File: config.mk
export PLATFORM = ihp-sg13g2
export DESIGN_NAME = adc128s102_responder
export DESIGN_NICKNAME = d
export VERILOG_FILES = /design/src/rtl/adc_pkg.sv /design/src/rtl/edge_sync.sv /design/src/rtl/adc128s102_responder.sv
export SDC_FILE = /design/constraint.sdc
export NUM_CORES = 1
export LEC_CHECK = 0
export ABC_AREA = 1
export BUFFER_PORTS_ARGS = -buffer_cell sg13g2_buf_1
export CAP_MARGIN = 0
export CORE_MARGIN = 18
export CORE_UTILIZATION = 53
export DETAILED_ROUTE_END_ITERATION = 8
export PLACE_DENSITY_LB_ADDON = 0.12
export SYNTH_ARGS = -nofsm -noshare
export SYNTH_HDL_FRONTEND = slang
export SYNTH_SLANG_ARGS = --single-unit
File: constraint.sdc
create_clock -name clk_32M -period 1.2 [get_ports clk_32M]
set_input_delay 0.12 -clock clk_32M [delete_from_list [all_inputs] [get_ports clk_32M]]
set_output_delay 0.12 -clock clk_32M [all_outputs]
set_load 0.05 [all_outputs]
File: src/rtl/adc_pkg.sv
// Shared constants and FSM state encoding for the ADC128S102 responder model.
package adc_pkg;

    localparam int unsigned NUM_CH         = 8;
    localparam int unsigned DATA_W         = 12;
    localparam int unsigned FRAME_BITS     = 16;
    localparam int unsigned ADDR_FIRST_BIT = 2;
    localparam int unsigned ADDR_W         = 3;

    // Bit counter must hold 0..FRAME_BITS inclusive.
    localparam int unsigned CNT_W = $clog2(FRAME_BITS + 1);

    // After a full frame the first din bit sits in the control register MSB,
    // so ADD2 (sampled on rising edge ADDR_FIRST_BIT+1) lands at this index.
    localparam int unsigned ADDR_MSB_IDX = FRAME_BITS - 1 - ADDR_FIRST_BIT;

    typedef enum logic [1:0] {
        IDLE  = 2'd0,
        LOAD  = 2'd1,
        SHIFT = 2'd2,
        DONE  = 2'd3
    } state_e;

endpackage

File: src/rtl/edge_sync.sv
// Multi-flop synchronizer with single-cycle rise/fall pulses on the
// synchronized level.
//   clk, rst_n : clock, async active-low reset
//   d          : asynchronous input
//   q          : synchronized level (registered)
//   rise_c     : one-cycle pulse when q goes 0->1
//   fall_c     : one-cycle pulse when q goes 1->0
module edge_sync #(
    parameter int unsigned STAGES  = 2,
    parameter logic        RST_VAL = 1'b0
) (
    input  logic clk,
    input  logic rst_n,
    input  logic d,
    output logic q,
    output logic rise_c,
    output logic fall_c
);

    logic [STAGES-1:0] chain;
    logic              q_prev;

    // Synchronizer chain plus one history flop for edge detection.
    always_ff @(posedge clk or negedge rst_n) begin
        if (!rst_n) begin
            chain  <= {STAGES{RST_VAL}};
            q_prev <= RST_VAL;
        end else begin
            chain[0] <= d;
            for (int i = 1; i < int'(STAGES); i++) begin
                chain[i] <= chain[i-1];
            end
            q_prev <= chain[STAGES-1];
        end
    end

    assign q      = chain[STAGES-1];
    assign rise_c = q & ~q_prev;
    assign fall_c = ~q & q_prev;

endmodule

File: src/rtl/adc128s102_responder.sv
// Behavioural responder for an ADC128S102 SPI ADC: returns one of eight
// channel values per 16-bit frame, addressed by the previous frame.
//   clk_32M    : system clock
//   rst_n      : async active-low reset
//   sck/cs/din : SPI from initiator (asynchronous, synchronized here)
//   ch_data    : eight DATA_W-bit channel values, channel n at [n*DATA_W +: DATA_W]
//   dout       : SPI data to initiator, MSB first
//   dout_oe    : DOUT drive enable (low = tri-stated)
//   frame_done : one-cycle pulse after a complete frame
//   cur_addr   : channel address latched from the last complete frame
module adc128s102_responder #(
    parameter int unsigned SYNC_STAGES = 2,
    parameter int unsigned DATA_W      = 12
) (
    input  logic                                clk_32M,
    input  logic                                rst_n,
    input  logic                                sck,
    input  logic                                cs,
    input  logic                                din,
    input  logic [adc_pkg::NUM_CH*DATA_W-1:0]   ch_data,
    output logic                                dout,
    output logic                                dout_oe,
    output logic                                frame_done,
    output logic [adc_pkg::ADDR_W-1:0]          cur_addr
);

    import adc_pkg::*;

    localparam logic [CNT_W-1:0]    CNT_FULL = CNT_W'(FRAME_BITS);
    localparam int unsigned         FLUSH_W  = $clog2(SYNC_STAGES + 1);

    // Synchronized inputs and edge pulses
    logic sck_lvl_unused, sck_rise_c, sck_fall_c;
    logic cs_s, cs_rise_unused, cs_fall_c;
    logic din_s, din_rise_unused, din_fall_unused;

    edge_sync #(.STAGES(SYNC_STAGES), .RST_VAL(1'b1)) u_sync_sck (
        .clk    (clk_32M),
        .rst_n  (rst_n),
        .d      (sck),
        .q      (sck_lvl_unused),
        .rise_c (sck_rise_c),
        .fall_c (sck_fall_c)
    );

    edge_sync #(.STAGES(SYNC_STAGES), .RST_VAL(1'b1)) u_sync_cs (
        .clk    (clk_32M),
        .rst_n  (rst_n),
        .d      (cs),
        .q      (cs_s),
        .rise_c (cs_rise_unused),
        .fall_c (cs_fall_c)
    );

    edge_sync #(.STAGES(SYNC_STAGES), .RST_VAL(1'b0)) u_sync_din (
        .clk    (clk_32M),
        .rst_n  (rst_n),
        .d      (din),
        .q      (din_s),
        .rise_c (din_rise_unused),
        .fall_c (din_fall_unused)
    );

    // Registered state
    state_e                  state, state_nxt;
    logic [FRAME_BITS-1:0]   sr, sr_nxt;
    logic [FRAME_BITS-1:0]   ctrl, ctrl_nxt;
    logic [CNT_W-1:0]        cnt, cnt_nxt;
    logic [ADDR_W-1:0]       addr_nxt;
    logic                    done_nxt;
    logic                    dout_r, dout_nxt;
    logic [FLUSH_W-1:0]      flush_cnt;
    logic                    flushed;
    logic                    armed;
    logic [DATA_W-1:0]       ch_sel;

    // The synchronizers reset to cs=1; until they have flushed, a low cs
    // looks like a falling edge. Arm only once cs is genuinely seen high so
    // a reset released mid-frame cannot start a frame.
    assign flushed = (flush_cnt == FLUSH_W'(SYNC_STAGES));

    assign ch_sel = ch_data[32'(cur_addr) * DATA_W +: DATA_W];

    // State and datapath registers
    always_ff @(posedge clk_32M or negedge rst_n) begin
        if (!rst_n) begin
            state      <= IDLE;
            sr         <= '0;
            ctrl       <= '0;
            cnt        <= '0;
            cur_addr   <= '0;
            frame_done <= 1'b0;
            dout_r     <= 1'b0;
            flush_cnt  <= '0;
            armed      <= 1'b0;
        end else begin
            state      <= state_nxt;
            sr         <= sr_nxt;
            ctrl       <= ctrl_nxt;
            cnt        <= cnt_nxt;
            cur_addr   <= addr_nxt;
            frame_done <= done_nxt;
            dout_r     <= dout_nxt;
            if (!flushed) begin
                flush_cnt <= flush_cnt + FLUSH_W'(1);
            end
            armed <= armed | (flushed & cs_s);
        end
    end

    // Next-state and datapath logic
    always_comb begin
        state_nxt = state;
        sr_nxt    = sr;
        ctrl_nxt  = ctrl;
        cnt_nxt   = cnt;
        addr_nxt  = cur_addr;
        done_nxt  = 1'b0;
        dout_nxt  = 1'b0;

        unique case (state)
            IDLE: begin
                if (cs_fall_c && armed) begin
                    state_nxt = LOAD;
                end
            end

            LOAD: begin
                if (cs_s) begin
                    state_nxt = IDLE;
                end else begin
                    sr_nxt    = {{(FRAME_BITS - DATA_W){1'b0}}, ch_sel};
                    ctrl_nxt  = '0;
                    cnt_nxt   = '0;
                    state_nxt = SHIFT;
                end
            end

            SHIFT: begin
                if (cs_s) begin
                    // Aborted frame: address and done pulse untouched.
                    state_nxt = IDLE;
                end else if (sck_rise_c) begin
                    ctrl_nxt = {ctrl[FRAME_BITS-2:0], din_s};
                    if (cnt != CNT_FULL) begin
                        cnt_nxt = cnt + CNT_W'(1);
                    end
                    if (cnt_nxt == CNT_FULL) begin
                        addr_nxt  = ctrl_nxt[ADDR_MSB_IDX -: ADDR_W];
                        done_nxt  = 1'b1;
                        state_nxt = DONE;
                    end
                end else if (sck_fall_c && cnt != '0 && cnt != CNT_FULL) begin
                    sr_nxt = {sr[FRAME_BITS-2:0], 1'b0};
                end
            end

            DONE: begin
                if (cs_s) begin
                    state_nxt = IDLE;
                end
            end

            default: state_nxt = IDLE;
        endcase

        if (state_nxt == SHIFT && cnt_nxt != CNT_FULL) begin
            dout_nxt = sr_nxt[FRAME_BITS-1];
        end
    end

    // Drive only while selected and armed; dout is forced low when not driven.
    assign dout_oe = ~cs_s & armed;
    assign dout    = dout_r & dout_oe;

endmodule

### Word level (Yosys, flattened, before mapping)

Index checks and enable logic that the tools add are counted.

| operators by class | value |
|---|---|
| equality and inequality tests | 13 |
| $mul | 1 |
| mux-type cells | 29 |
| add/subtract/negate cells | 2 |
| bitwise gates (word level) | 10 |
| shift-type cells | 1 |
| reduce and logical (&&, ||, !) cells | 10 |

Operators with widths:

| operator | count |
|---|---|
| $shiftx 96x8->12 | 1 |
| $mux 16 | 4 |
| $mux 13 | 3 |
| $mux 5 | 7 |
| $pmux 16 s2 | 1 |
| $pmux 13 s2 | 1 |
| $mux 2 | 6 |
| $ne 2x2->1 const B | 5 |
| $ne 5x5->1 const B | 2 |
| $pmux 5 s2 | 1 |
| $eq 2x2->1 const B | 4 |
| $pmux 2 s4 | 1 |
| $reduce_and 4->1 | 2 |
| $and 1x1->1 | 6 |
| $add 5x1->5 const B | 1 |
| $eq 5x5->1 const B | 1 |
| $mul 3x2->5 const B | 1 |
| $mux 1 | 5 |
| $reduce_and 5->1 | 1 |
| $reduce_bool 5->1 | 1 |
| $logic_and 1x1->1 | 4 |
| $not 1->1 | 3 |
| $add 2x1->2 const B | 1 |
| $eq 2x1->1 const B | 1 |
| 3 further kinds | 3 |

| storage, ports and cells | value |
|---|---|
| output and inout bits | 6 |
| word-level logic and storage cells | 81 |
| register bits | 52 |

### Logic depth before layout (Yosys ltp)

Gate-level depths: netlist of run 1.

| logic depth | value |
|---|---|
| depth after elaboration | 13 |
| mapped depth | 10 |

### By module

From an unflattened synthesis of run 1, not the netlist that was laid out.

| unflattened totals | value |
|---|---|
| cells, all modules | 433 |
| area total of the unflattened synthesis | 5,734.9 um^2 |

Modules (own cells, without submodules):

| module | cells each | area an instance (um^2) | instances |
|---|---|---|---|
| adc128s102_responder | 410 | 5,167.0 | 1 |
| edge_sync (u_sync_cs ...) | 8 | 192.3 | 2 |
| edge_sync (u_sync_din) | 7 | 183.3 | 1 |

### Least setup slack after synthesis of run 1

OpenSTA, ideal clock, no wires.

| timing path | value |
|---|---|
| path kind | reg-to-reg |
| start | register cur_addr[2] (netlist bit) |
| end | register sr[4] |
| arrival | 0.968 ns |
| slack | 0.106 ns |
| stages on the path, launching flop included | 8 |
| data required time | 1.074 ns |
| cell sequence | dfrbpq_1 -> buf_2 -> inv_2 -> buf_1 -> o21ai_1 -> nand3_1 -> nand3_1 -> nand3_1 |

| on the way | value |
|---|---|
| cells in the longest elaborated chain, start to end | 4 |

RTL lines:

| what | line | RTL |
|---|---|---|
| from (decl) | adc128s102_responder.sv:24 | `output logic [adc_pkg::ADDR_W-1:0] cur_addr` |
| from (signal assigned) | adc128s102_responder.sv:101 | `cur_addr <= addr_nxt;` |
| $mul 3x2->5 | adc128s102_responder.sv:82 | `assign ch_sel = ch_data[32'(cur_addr) * DATA_W +: DATA_W];` |
| $shiftx 96x8->12 | adc128s102_responder.sv:82 |  |
| $mux 16 | adc128s102_responder.sv:129 | `if (cs_s) begin` |
| $pmux 16 s2 | adc128s102_responder.sv:121 | `unique case (state)` |
| to (signal assigned) | adc128s102_responder.sv:98 | `sr <= sr_nxt;` |
| to (decl) | adc128s102_responder.sv:66 | `logic [FRAME_BITS-1:0] sr, sr_nxt;` |

No other way between the ends. The select of a mux whose other input is x is not followed.
A chain may end at the register's enable or synchronous reset.

### Final worst setup path of run 1

| timing path | value |
|---|---|
| start | register cnt[2] |
| end | register cur_addr[0] (netlist bit) |

| on the way | value |
|---|---|
| cells in the longest elaborated chain, start to end | 7 |
| elaborated cells on any way between the ends | 8 |

RTL lines:

| what | line | RTL |
|---|---|---|
| from (decl) | adc128s102_responder.sv:68 | `logic [CNT_W-1:0] cnt, cnt_nxt;` |
| from (signal assigned) | adc128s102_responder.sv:100 | `cnt <= cnt_nxt;` |
| $add 5x1->5 / $ne 5x5->1 (equally long branches) | adc128s102_responder.sv:146, adc128s102_responder.sv:145 |  |
| $mux 5 (*) | adc128s102_responder.sv:145 | `if (cnt != CNT_FULL) begin` |
| $mux 5 (*) | adc128s102_responder.sv:143 | `end else if (sck_rise_c) begin` |
| $mux 5 (*) | adc128s102_responder.sv:140 | `if (cs_s) begin` |
| $mux 5 (*) | adc128s102_responder.sv:121 |  |
| $eq 5x5->1 (*) | adc128s102_responder.sv:148 | `if (cnt_nxt == CNT_FULL) begin` |
| $reduce_and 4->1 (no line) (*) | -- |  |

Every way passes the cells marked *; elsewhere a longest branch is shown, timed or not. The select of a mux whose other input is x is not followed.

==> metrics.csv, run 1 <==
stage,metric,value,unit
run_status,status,"finished, final reports clean",
sta,fin crit share,90.7,%
worst_setup_path,crit-path max cell delay,250,ps
synthesis,Synth top cells by count,"nand3_1 (93), inv_1 (53), dfrbpq_1 (52), nand2b_1 (50), nand2_1 (49)",
worst_setup_path,critical-path maximum fanout,6,
synthesis,cell count after synthesis,431,
power_and_ir_drop,Pint,0.00310,W
synthesis,Ys Warns,1,
synthesis,leading area contributor after synthesis,dfrbpq_1,
floorplan,Top Ports,107,
synthesis,ys flop type,dfrbpq_1,
worst_setup_path,Worst Setup Start Kind,flop,
global_routing,total grt overflow,0,
worst_setup_path,crit path max-delay cell type,dfrbpq_1,
floorplan,die extent in y,140,um
clock_tree,clock slew at reported path FFs,50,ps
power_and_ir_drop,Leakage,251,nW
layout,layout net count,689,
worst_setup_path,CP arrival,1190,ps
sta,post-layout min period,1090,ps
sta,fin. max-slew vios,0,
global_routing,first-pass GRT wire length,20800,um
global_routing,vias in the first global route,3332,
global_routing,GR Util All Layers,9.31,%
power_and_ir_drop,power per cell area,533,mW/mm2
synthesis,Mean Syn Cell Area,13.3,um2
clock_tree,Clock Path Buffers,2,
layout,ANT cells,0,
detailed_routing,First DRT Iteration DRCs,184,
worst_setup_path,Most Frequent Cell on Critical Path,nand3_1,
floorplan,row count,27,
power_and_ir_drop,Logic pwr share,11.5,%
placed_design,gpl congestion,0.584,
floorplan,Initial Util,54.3,%
detailed_routing,Final ANT Viol Nets,0,
detailed_routing,Post-Route WL,12800,um
sta,max-fanout violation count,0,
synthesis,mapped cell area,0.00575,mm2
min_path,hold path cells,0,
clock_tree,TritonCTS clock tree,built,
sta,RSZ-0062 raised after global routing,true,
power_and_ir_drop,Peak VDD IR,0.00649,V
detailed_routing,DR WL Metal3,5340,um
placed_design,# port buffers,106,
synthesis,register area share after synthesis,44.3,%
floorplan,die width,140,um
sta,Final Hold Fails,0,
detailed_routing,Vias/cell,5.50,
power_and_ir_drop,clock share of power,17.0,%
floorplan,Core Region,0.0106,mm2
synthesis,"top cells by area, synth","dfrbpq_1 (44%), nand3_1 (15%), nand2b_1 (7.9%), o21ai_1 (6.5%), nand2_1 (6.2%)",
floorplan,Well Taps,0,
sta,Peak Freq,919,MHz
clock_tree,CTS Root Cell,buf_4,
synthesis,most common cell in the netlist,nand3_1,
worst_setup_path,critical path required time,1300,ps
placed_design,Final HPWL DP,10800,um
worst_setup_path,R2R cell count,6,
sta,worst-case hold slack,197,ps
layout,layout cell share with drive strength beyond 1,7.12,%
clock_tree,clock sink count,52,
detailed_routing,DR vias,3243,
global_routing,largest net degree at the start of global routing,9,
sta,final clock skew,4.66,ps
sta,final setup TNS,0,ps
flow_run,Max Cap Viol,0,
worst_setup_path,Worst setup EP type,flop,
placed_design,Placed Cells,572,
power_and_ir_drop,Switch Pwr,0.000645,W
synthesis,Synth Net Count,532,
layout,Non-Filler Instances,590,
sta,Slew @ Worst Pin,245,ps
synthesis,top cell type's share of synthesized area,44.3,%
clock_tree,CTS buffer count,9,
floorplan,DIE AREA,0.0196,mm2
detailed_routing,Metal2 Routed Length,7070,um
worst_setup_path,critical path class,reg2reg,
detailed_routing,Residual DRC,0,
global_routing,initial antenna violation count,0,
power_and_ir_drop,Sw Share,17.2,%
synthesis,#FFs+latches synth,52,
power_and_ir_drop,Flop pwr share,71.5,%
worst_setup_path,crit-path cells,nand3_1 > xnor2_1 > nor2_2 > nand3_1 > buf_4 > o21ai_1,
sta,setup violators final,0,
sta,Rel. slew slack,90.2,%
layout,Syn-to-layout area delta,22.0,%
detailed_routing,wire length on Metal4,369,um
min_path,Worst Hold Class,reg2reg,
detailed_routing,1st-pass router iterations,4,
detailed_routing,detail-routed net length per standard cell,21.7,um
synthesis,Yosys cell types,21,
clock_tree,worst-skew pair later-pin latency,230,ps
clock_tree,H-tree Lvls,3,
[layout make-up]
class	count	area [um2]
multi-input combinational	299	2670
timing repair buffer	169	1320
clock inverter	4	21.8
clock buffer	9	131
sequential	52	2550
fill	582	3570
inverter	57	319
[cell families after synthesis]
family          Yosys count  synth area share, %
simple gates            223                 33.7
buf+inv                  80                 9.34
compound gates           73                 11.9
flops                    52                 44.3
xor+xnor                  3                0.758
[critical path: cells and delay by family, from the launching register on]
family,cells,cell delay [ps]
and+or+nand+nor,3,360
DFF,1,250
xor gates and xnor gates,1,140
buffers and inverters,1,130
AOI/OAI and AO/OA,1,90
[cell usage in the layout (no fill, tap or decap)]
| master | Yosys | routed |
|---|---|---|
| nor3_2 | 1 | 1 |
| buf_4 | 3 | 11 |
| nand2b_1 | 50 | 50 |
| nor2b_2 | 0 | 1 |
| nand3_1 | 93 | 93 |
| buf_1 | 11 | 151 |
| nor2b_1 | 5 | 4 |
| xnor2_1 | 2 | 2 |
| dfrbpq_2 | 0 | 2 |
| buf_2 | 8 | 11 |
| nor3_1 | 6 | 6 |
| nand2_1 | 49 | 48 |
| xor2_1 | 1 | 1 |
| nor2_2 | 4 | 4 |
| dfrbpq_1 | 52 | 50 |
| buf_8 | 1 | 2 |
| dlygate4sd3_1 | 0 | 3 |
| inv_2 | 4 | 5 |
| nor2_1 | 11 | 11 |
| inv_1 | 53 | 56 |
| a21oi_1 | 26 | 26 |
| a21o_1 | 6 | 6 |
| o21ai_1 | 41 | 41 |
| nand2_2 | 4 | 5 |
[power by group through the flow]
stage / sequential (W) / combinational, W / clock (W)
after global routing: 0.00269 / 0.000490 / 0.000719
after CTS: 0.00267 / 0.000429 / 0.000656
after floorplan: 0.00268 / 0.000265 / 0
after global placement: 0.00270 / 0.000409 / 0
after detailed placement: 0.00270 / 0.000420 / 0
final: 0.00268 / 0.000429 / 0.000636
[final timing paths]
path	from	slack, ps	endpoint
max in group asynchronous	rst_n	670	sr[3]
max reg2reg	cnt[2]	110	cur_addr[0]
min	u_sync_sck.chain[0]	200	u_sync_sck.chain[1]
max	cnt[2]	110	cur_addr[0]
min reg2reg	u_sync_sck.chain[0]	200	u_sync_sck.chain[1]
min in group asynchronous	rst_n	230	u_sync_din.chain[0]
[timing repair]
item,CTS,global route
setup buffers,0,2
endpoints found under the hold margin,3,0
endpoints found under the setup margin,0,8
hold buffers,3,0
gates resized for setup,0,9
[per-layer routing]
metal,track usage [%],share of wire (%)
Metal5,0,0
Metal4,0.0239,2.9
Metal3,13.9,42
Metal2,24.6,55
[through the flow]
step	instance area (um2)	total power (W)	utilization [%]	worst slack [ps]
2_1_floorplan	5750	0.00295	-	106
3_3_place_gp	6770	0.00311	64.0	121
3_5_place_dp	6770	0.00312	64.0	91.7
4_1_cts	6980	0.00376	65.9	76.3
5_1_grt	7010	0.00390	66.3	2.98
6_report	7010	0.00374	66.3	112
[registers in the layout (all words and copies together) (netlist names)]
register / count
armed: 1
cur_addr: 3
flush_cnt: 2
u_sync_cs.q_prev: 1
u_sync_din.chain: 2
u_sync_sck.q_prev: 1
sr: 16
u_sync_cs.chain: 2
ctrl: 13
state: 2
cnt: 5
u_sync_sck.chain: 2
dout_r: 1
frame_done: 1
Note: power is estimated with default switching activity, not from simulation.
==> run 2, diff against run 1 <==
Settings changed: CORE_UTILIZATION 53 to 57.
Clock period 1.2 ns to 1.4 ns, I/O delays scaled along.
==> run 2 against run 1 <==
Effect of this change: sequential share of layout area increased by 0.78 points; first-iteration DRC count increased by 7.6%; utilization increased by 3.6 points; global-route usage increased by 0.095 points; final cell count decreased by 2.4%; clock power decreased by 14%; die area decreased by 5.2%; non-clock buffer count decreased by 14; via count decreased by 2.1%; sequential power decreased by 15%; clock skew about the same; critical path depth unchanged; critical endpoint is now sr[7].
==> metrics.csv, run 2 (synthesis results as in run 1) <==
stage,metric,value,unit
clock_tree,TritonCTS clock tree,built,
power_and_ir_drop,Flop pwr share,71.9,%
layout,number of fill cells,517,
detailed_routing,Vias/cell,5.51,
power_and_ir_drop,Pint,0.00264,W
global_routing,total grt overflow,0,
power_and_ir_drop,power per cell area,465,mW/mm2
clock_tree,"Hold-fix buffers, CTS",1,
floorplan,Core Region,0.00981,mm2
placed_design,gpl congestion,0.551,
global_routing,vias in the first global route,3152,
floorplan,die extent in y,136,um
global_routing,initial antenna violation count,0,
sta,fin crit share,89.9,%
power_and_ir_drop,Leakage,214,nW
worst_setup_path,critical path class,reg2reg,
layout,Syn-to-layout area delta,19.3,%
worst_setup_path,critical path required time,1500,ps
layout,layout net count,675,
clock_tree,Post CTS Setup Buffer Count,0,
detailed_routing,Post-Route WL,12400,um
layout,layout cell share with drive strength beyond 1,5.03,%
layout,max FFs per register,16,
power_and_ir_drop,Logic pwr share,11.1,%
sta,Final Hold Fails,0,
power_and_ir_drop,Sw Share,17.1,%
power_and_ir_drop,clock share of power,17.1,%
power_and_ir_drop,Switch Pwr,0.000546,W
worst_setup_path,crit path max-delay cell type,dfrbpq_1,
worst_setup_path,reg2reg end,sr[7],
global_routing,GR Util All Layers,9.40,%
sta,Rel. slew slack,89.6,%
clock_tree,CTS buffer count,9,
worst_setup_path,Reg2Reg Setup Slack,140,ps
layout,largest reg by FF count,sr,
global_routing,largest net degree at the start of global routing,9,
floorplan,Top Ports,107,
sta,Slew @ Worst Pin,262,ps
clock_tree,worst-skew pair later-pin latency,230,ps
layout,most frequent cells in the layout,"buf_1 (146), nand3_1 (93), inv_1 (57)",
floorplan,DIE AREA,0.0186,mm2
layout,"Core Util, Final",69.9,%
flow_run,Max Cap Viol,0,
detailed_routing,DR vias,3174,
worst_setup_path,crit-path max cell delay,250,ps
clock_tree,clock slew at reported path FFs,50,ps
floorplan,die width,136,um
worst_setup_path,R2R cell count,6,
clock_tree,clock sink count,52,
worst_setup_path,Worst Setup Start Kind,flop,
floorplan,row count,26,
clock_tree,Post-CTS Resized,0,
clock_tree,H-tree Lvls,3,
sta,fin. max-slew vios,0,
clock_tree,Clock Path Buffers,2,
power_and_ir_drop,Peak VDD IR,0.00594,V
run_status,status,"finished, final reports clean",
floorplan,Well Taps,0,
detailed_routing,1st-pass router iterations,4,
layout,ANT cells,0,
sta,final clock skew,4.91,ps
worst_setup_path,CP Launch Point,state[0],
layout,FF/Latch Area,0.00255,mm2
worst_setup_path,RR Startpoint,state[0],
worst_setup_path,CP arrival,1360,ps
worst_setup_path,Worst setup EP type,flop,
sta,RSZ-0062 raised after global routing,false,
layout,Largest regs,"sr x16, ctrl x13, cnt x5",
detailed_routing,detail-routed net length per standard cell,21.4,um
worst_setup_path,critical-path maximum fanout,8,
sta,Peak Freq,794,MHz
placed_design,Final HPWL DP,10400,um
clock_tree,CTS Root Cell,buf_4,
sta,final setup TNS,0,ps
floorplan,Initial Util,58.6,%
sta,setup violators final,0,
layout,Multi-input gate area,0.00266,mm2
placed_design,# port buffers,106,
detailed_routing,Residual DRC,0,
worst_setup_path,end point of the critical path,sr[7],
detailed_routing,Final ANT Viol Nets,0,
global_routing,first-pass GRT wire length,19500,um
sta,max-fanout violation count,0,
detailed_routing,First DRT Iteration DRCs,198,
worst_setup_path,Most Frequent Cell on Critical Path,nand3_1,
layout,"commonest non-fill, non-tap cell in the layout",buf_1,
sta,post-layout min period,1260,ps
min_path,Worst Hold Class,in2reg,
worst_setup_path,crit-path cells,nand3_1 > inv_2 > o21ai_1 > buf_1 > nand2_1 > nand3_1,
==> run 2: final cells by class <==
| cell class | count | share of cell area (%) |
|---|---|---|
| multi-input combinational | 299 | 38.8 |
| sequential | 52 | 37.2 |
| timing repair buffer | 155 | 17.1 |
| inverter | 57 | 4.63 |
| clock buffer | 9 | 1.91 |
| clock inverter | 4 | 0.318 |
==> run 2: per-stage QoR <==
stage	hold WS [ps]	cell area (um2)	total power, W	setup WS [ps]	std cells
floorplan	172	5750	0.00253	306	431
global placement	184	6660	0.00265	190	560
detailed placement	189	6670	0.00266	170	561
CTS	4.07	6840	0.00320	152	575
global route	16.8	6860	0.00332	26.5	576
finish	31.8	6860	0.00319	141	576
==> run 2: critical path: cells and delay by family, from the launching register on <==
kind / cells / cell delay [ps]
DFF: 1 / 250
AOI/OAI and AO/OA: 1 / 180
buffers and inverters: 2 / 330
and+or+nand+nor: 3 / 370
==> run 2: power by group through the flow <==
stage / combinational (W) / clock, W / sequential (W)
floorplan: 0.000227 / 0 / 0.00230
global placement: 0.000335 / 0 / 0.00232
detailed placement: 0.000347 / 0 / 0.00232
CTS: 0.000351 / 0.000560 / 0.00229
global route: 0.000397 / 0.000618 / 0.00231
finish: 0.000353 / 0.000544 / 0.00229
==> run 2: how the worst min path moves through the flow <==
stage	start	end	slack, ps	depth (start not counted)
floorplan	din	u_sync_din.chain[0]	170	0
global placement	u_sync_sck.chain[0]	u_sync_sck.chain[1]	180	0
detailed placement	u_sync_sck.chain[0]	u_sync_sck.chain[1]	190	0
CTS	cs	u_sync_cs.chain[0]	4	2
global route	sck	u_sync_sck.chain[0]	20	2
finish	sck	u_sync_sck.chain[0]	30	2
==> run 2: layer usage <==
metal   up-vias  GRT usage (%)  routed length [um]
Metal5        -              0                   0
Metal4        0          0.204                 471
Metal3       67           14.0                5190
Metal2     1376           24.7                6690
Metal1     1731              -                   -
==> run 3, diff against run 2 <==
Settings changed: PLACE_DENSITY set to 0.91, PLACE_DENSITY_LB_ADDON 0.12 to unset.
==> run 3 against run 2 <==
Effect of this change: clock power rose by 2%; register-to-register slack got worse by 40 ps; non-clock buffer count rose by 3; hold slack improved by 84 ps; flip-flop and latch count did not move; first-iteration DRC count fell by 5.1%; global-route usage rose by 0.78 points; sequential share of layout area barely moved; cell area barely moved; total power rose by 0.74%; die area did not move; clock skew rose by 1.8 ps; critical path type unchanged.
==> metrics.csv, run 3 (synthesis results as in run 1) <==
stage,metric,value,unit
power_and_ir_drop,Leakage,220,nW
floorplan,DIE AREA,0.0186,mm2
global_routing,largest net degree at the start of global routing,9,
floorplan,Top Ports,107,
sta,Slew @ Worst Pin,259,ps
layout,Largest regs,"sr x16, ctrl x13, cnt x5",
worst_setup_path,critical path class,reg2reg,
detailed_routing,Post-Route WL,13400,um
global_routing,initial antenna violation count,0,
power_and_ir_drop,power per cell area,468,mW/mm2
sta,Final Hold Fails,0,
sta,Peak Freq,771,MHz
global_routing,vias in the first global route,3216,
worst_setup_path,Worst Setup Start Kind,flop,
clock_tree,worst-skew pair later-pin latency,230,ps
worst_setup_path,CP arrival,1390,ps
layout,largest reg by FF count,sr,
detailed_routing,1st-pass router iterations,5,
sta,RSZ-0062 raised after global routing,false,
clock_tree,clock slew at reported path FFs,50,ps
floorplan,die width,136,um
floorplan,Initial Util,58.6,%
worst_setup_path,critical path required time,1500,ps
placed_design,# port buffers,106,
floorplan,Core Region,0.00981,mm2
layout,max FFs per register,16,
detailed_routing,DR vias,3379,
clock_tree,clock sink count,52,
detailed_routing,Residual DRC,0,
floorplan,Well Taps,0,
sta,fin crit share,92.6,%
worst_setup_path,R2R cell count,9,
sta,final setup TNS,0,ps
sta,max-fanout violation count,0,
clock_tree,TritonCTS clock tree,built,
sta,fin. max-slew vios,0,
layout,Syn-to-layout area delta,19.4,%
layout,"commonest non-fill, non-tap cell in the layout",buf_1,
sta,Rel. slew slack,89.7,%
power_and_ir_drop,Peak VDD IR,0.00452,V
detailed_routing,First DRT Iteration DRCs,188,
floorplan,die extent in y,136,um
run_status,status,"finished, final reports clean",
worst_setup_path,reg2reg end,cur_addr[1],
flow_run,Max Cap Viol,0,
detailed_routing,Vias/cell,5.84,
placed_design,Final HPWL DP,11200,um
detailed_routing,Final ANT Viol Nets,0,
sta,final clock skew,6.68,ps
layout,"Core Util, Final",69.9,%
sta,post-layout min period,1300,ps
global_routing,first-pass GRT wire length,21100,um
layout,layout cell share with drive strength beyond 1,4.49,%
global_routing,GR Util All Layers,10.2,%
floorplan,row count,26,
clock_tree,CTS Root Cell,buf_4,
clock_tree,CTS buffer count,9,
layout,layout net count,678,
clock_tree,H-tree Lvls,3,
worst_setup_path,critical-path maximum fanout,8,
clock_tree,Clock Path Buffers,2,
layout,most frequent cells in the layout,"buf_1 (151), nand3_1 (93), inv_1 (57)",
detailed_routing,detail-routed net length per standard cell,23.1,um
worst_setup_path,RR Startpoint,cnt[0],
layout,ANT cells,0,
sta,setup violators final,0,
layout,number of fill cells,480,
placed_design,gpl congestion,0.487,
min_path,Worst Hold Class,in2async,
global_routing,total grt overflow,0,
worst_setup_path,Reg2Reg Setup Slack,100,ps
worst_setup_path,Worst setup EP type,flop,
## run 3: changes by cell type in the layout (fill, tap and decap cells not counted)
cell / previous run / this run
buf_8: 1 / 0
dlygate4sd3_1: 2 / 3
buf_4: 10 / 9
buf_1: 146 / 151
buf_2: 5 / 4
## run 3: power breakdown
| group | total (W) | internal [W] | switching, W |
|---|---|---|---|
| clock network | 0.000557 | 0.000246 | 0.000311 |
| logic | 0.000364 | 0.000176 | 0.000187 |
| registers | 0.00229 | 0.00222 | 0.0000689 |
| total | 0.00321 | 0.00265 | 0.000567 |
## run 3: critical path, stage by stage, from the launching register on
cell	delay, ps
dfrbpq_1	260
nand2_2	90
nor2b_1	150
nand2_1	160
nand2_1	60
nand2_1	60
nand3_1	80
buf_2	140
nand2_1	90
o21ai_1	60
## run 3: final cells by class
class | instances | area (um2) | share of cell area (%)
multi-input cells | 299 | 2660 | 38.8
flip-flops and latches | 52 | 2550 | 37.1
repair buffers | 158 | 1180 | 17.2
inverters | 57 | 318 | 4.63
clock buffers | 9 | 131 | 1.90
clock inverters | 4 | 21.8 | 0.317
## run 3: worst max-delay path by stage
stage,from,end,slack (ps),cells past startpoint
after floorplan,cur_addr[2],sr[4],310,7
after global placement,u_sync_cs.chain[1],cur_addr[0],270,7
after detailed placement,cnt[0],cur_addr[1],140,9
after CTS,cnt[0],cur_addr[1],70,9
after global routing,cnt[0],cur_addr[1],50,9
final,cnt[0],cur_addr[1],100,9
## run 3: layer usage
metal   track usage (%)  routed length, um  vias to the layer above
Metal1                -                  -                     1737
Metal2             29.6               7740                     1459
Metal3             12.9               4650                      179
Metal4            0.254                961                        4
Metal5                0                 20                        -
## run 3: per-stage QoR
stage,cells,hold slack [ps],power (W),setup slack (ps),area (um2)
after floorplan,431,172,0.00253,306,5750
after global placement,562,184,0.00265,266,6650
after detailed placement,563,186,0.00267,139,6660
after CTS,577,1.28,0.00322,69.5,6830
after global routing,579,96.5,0.00334,53.6,6860
final,579,116,0.00321,103,6860
## run 3: repair_timing
item                                    in CTS  in global routing
hold buffers                                 1                  2
resized for setup                            0                  1
endpoints found under the setup margin       0                  1
setup buffers                                0                  0
hold endpoints to repair                     1                  2
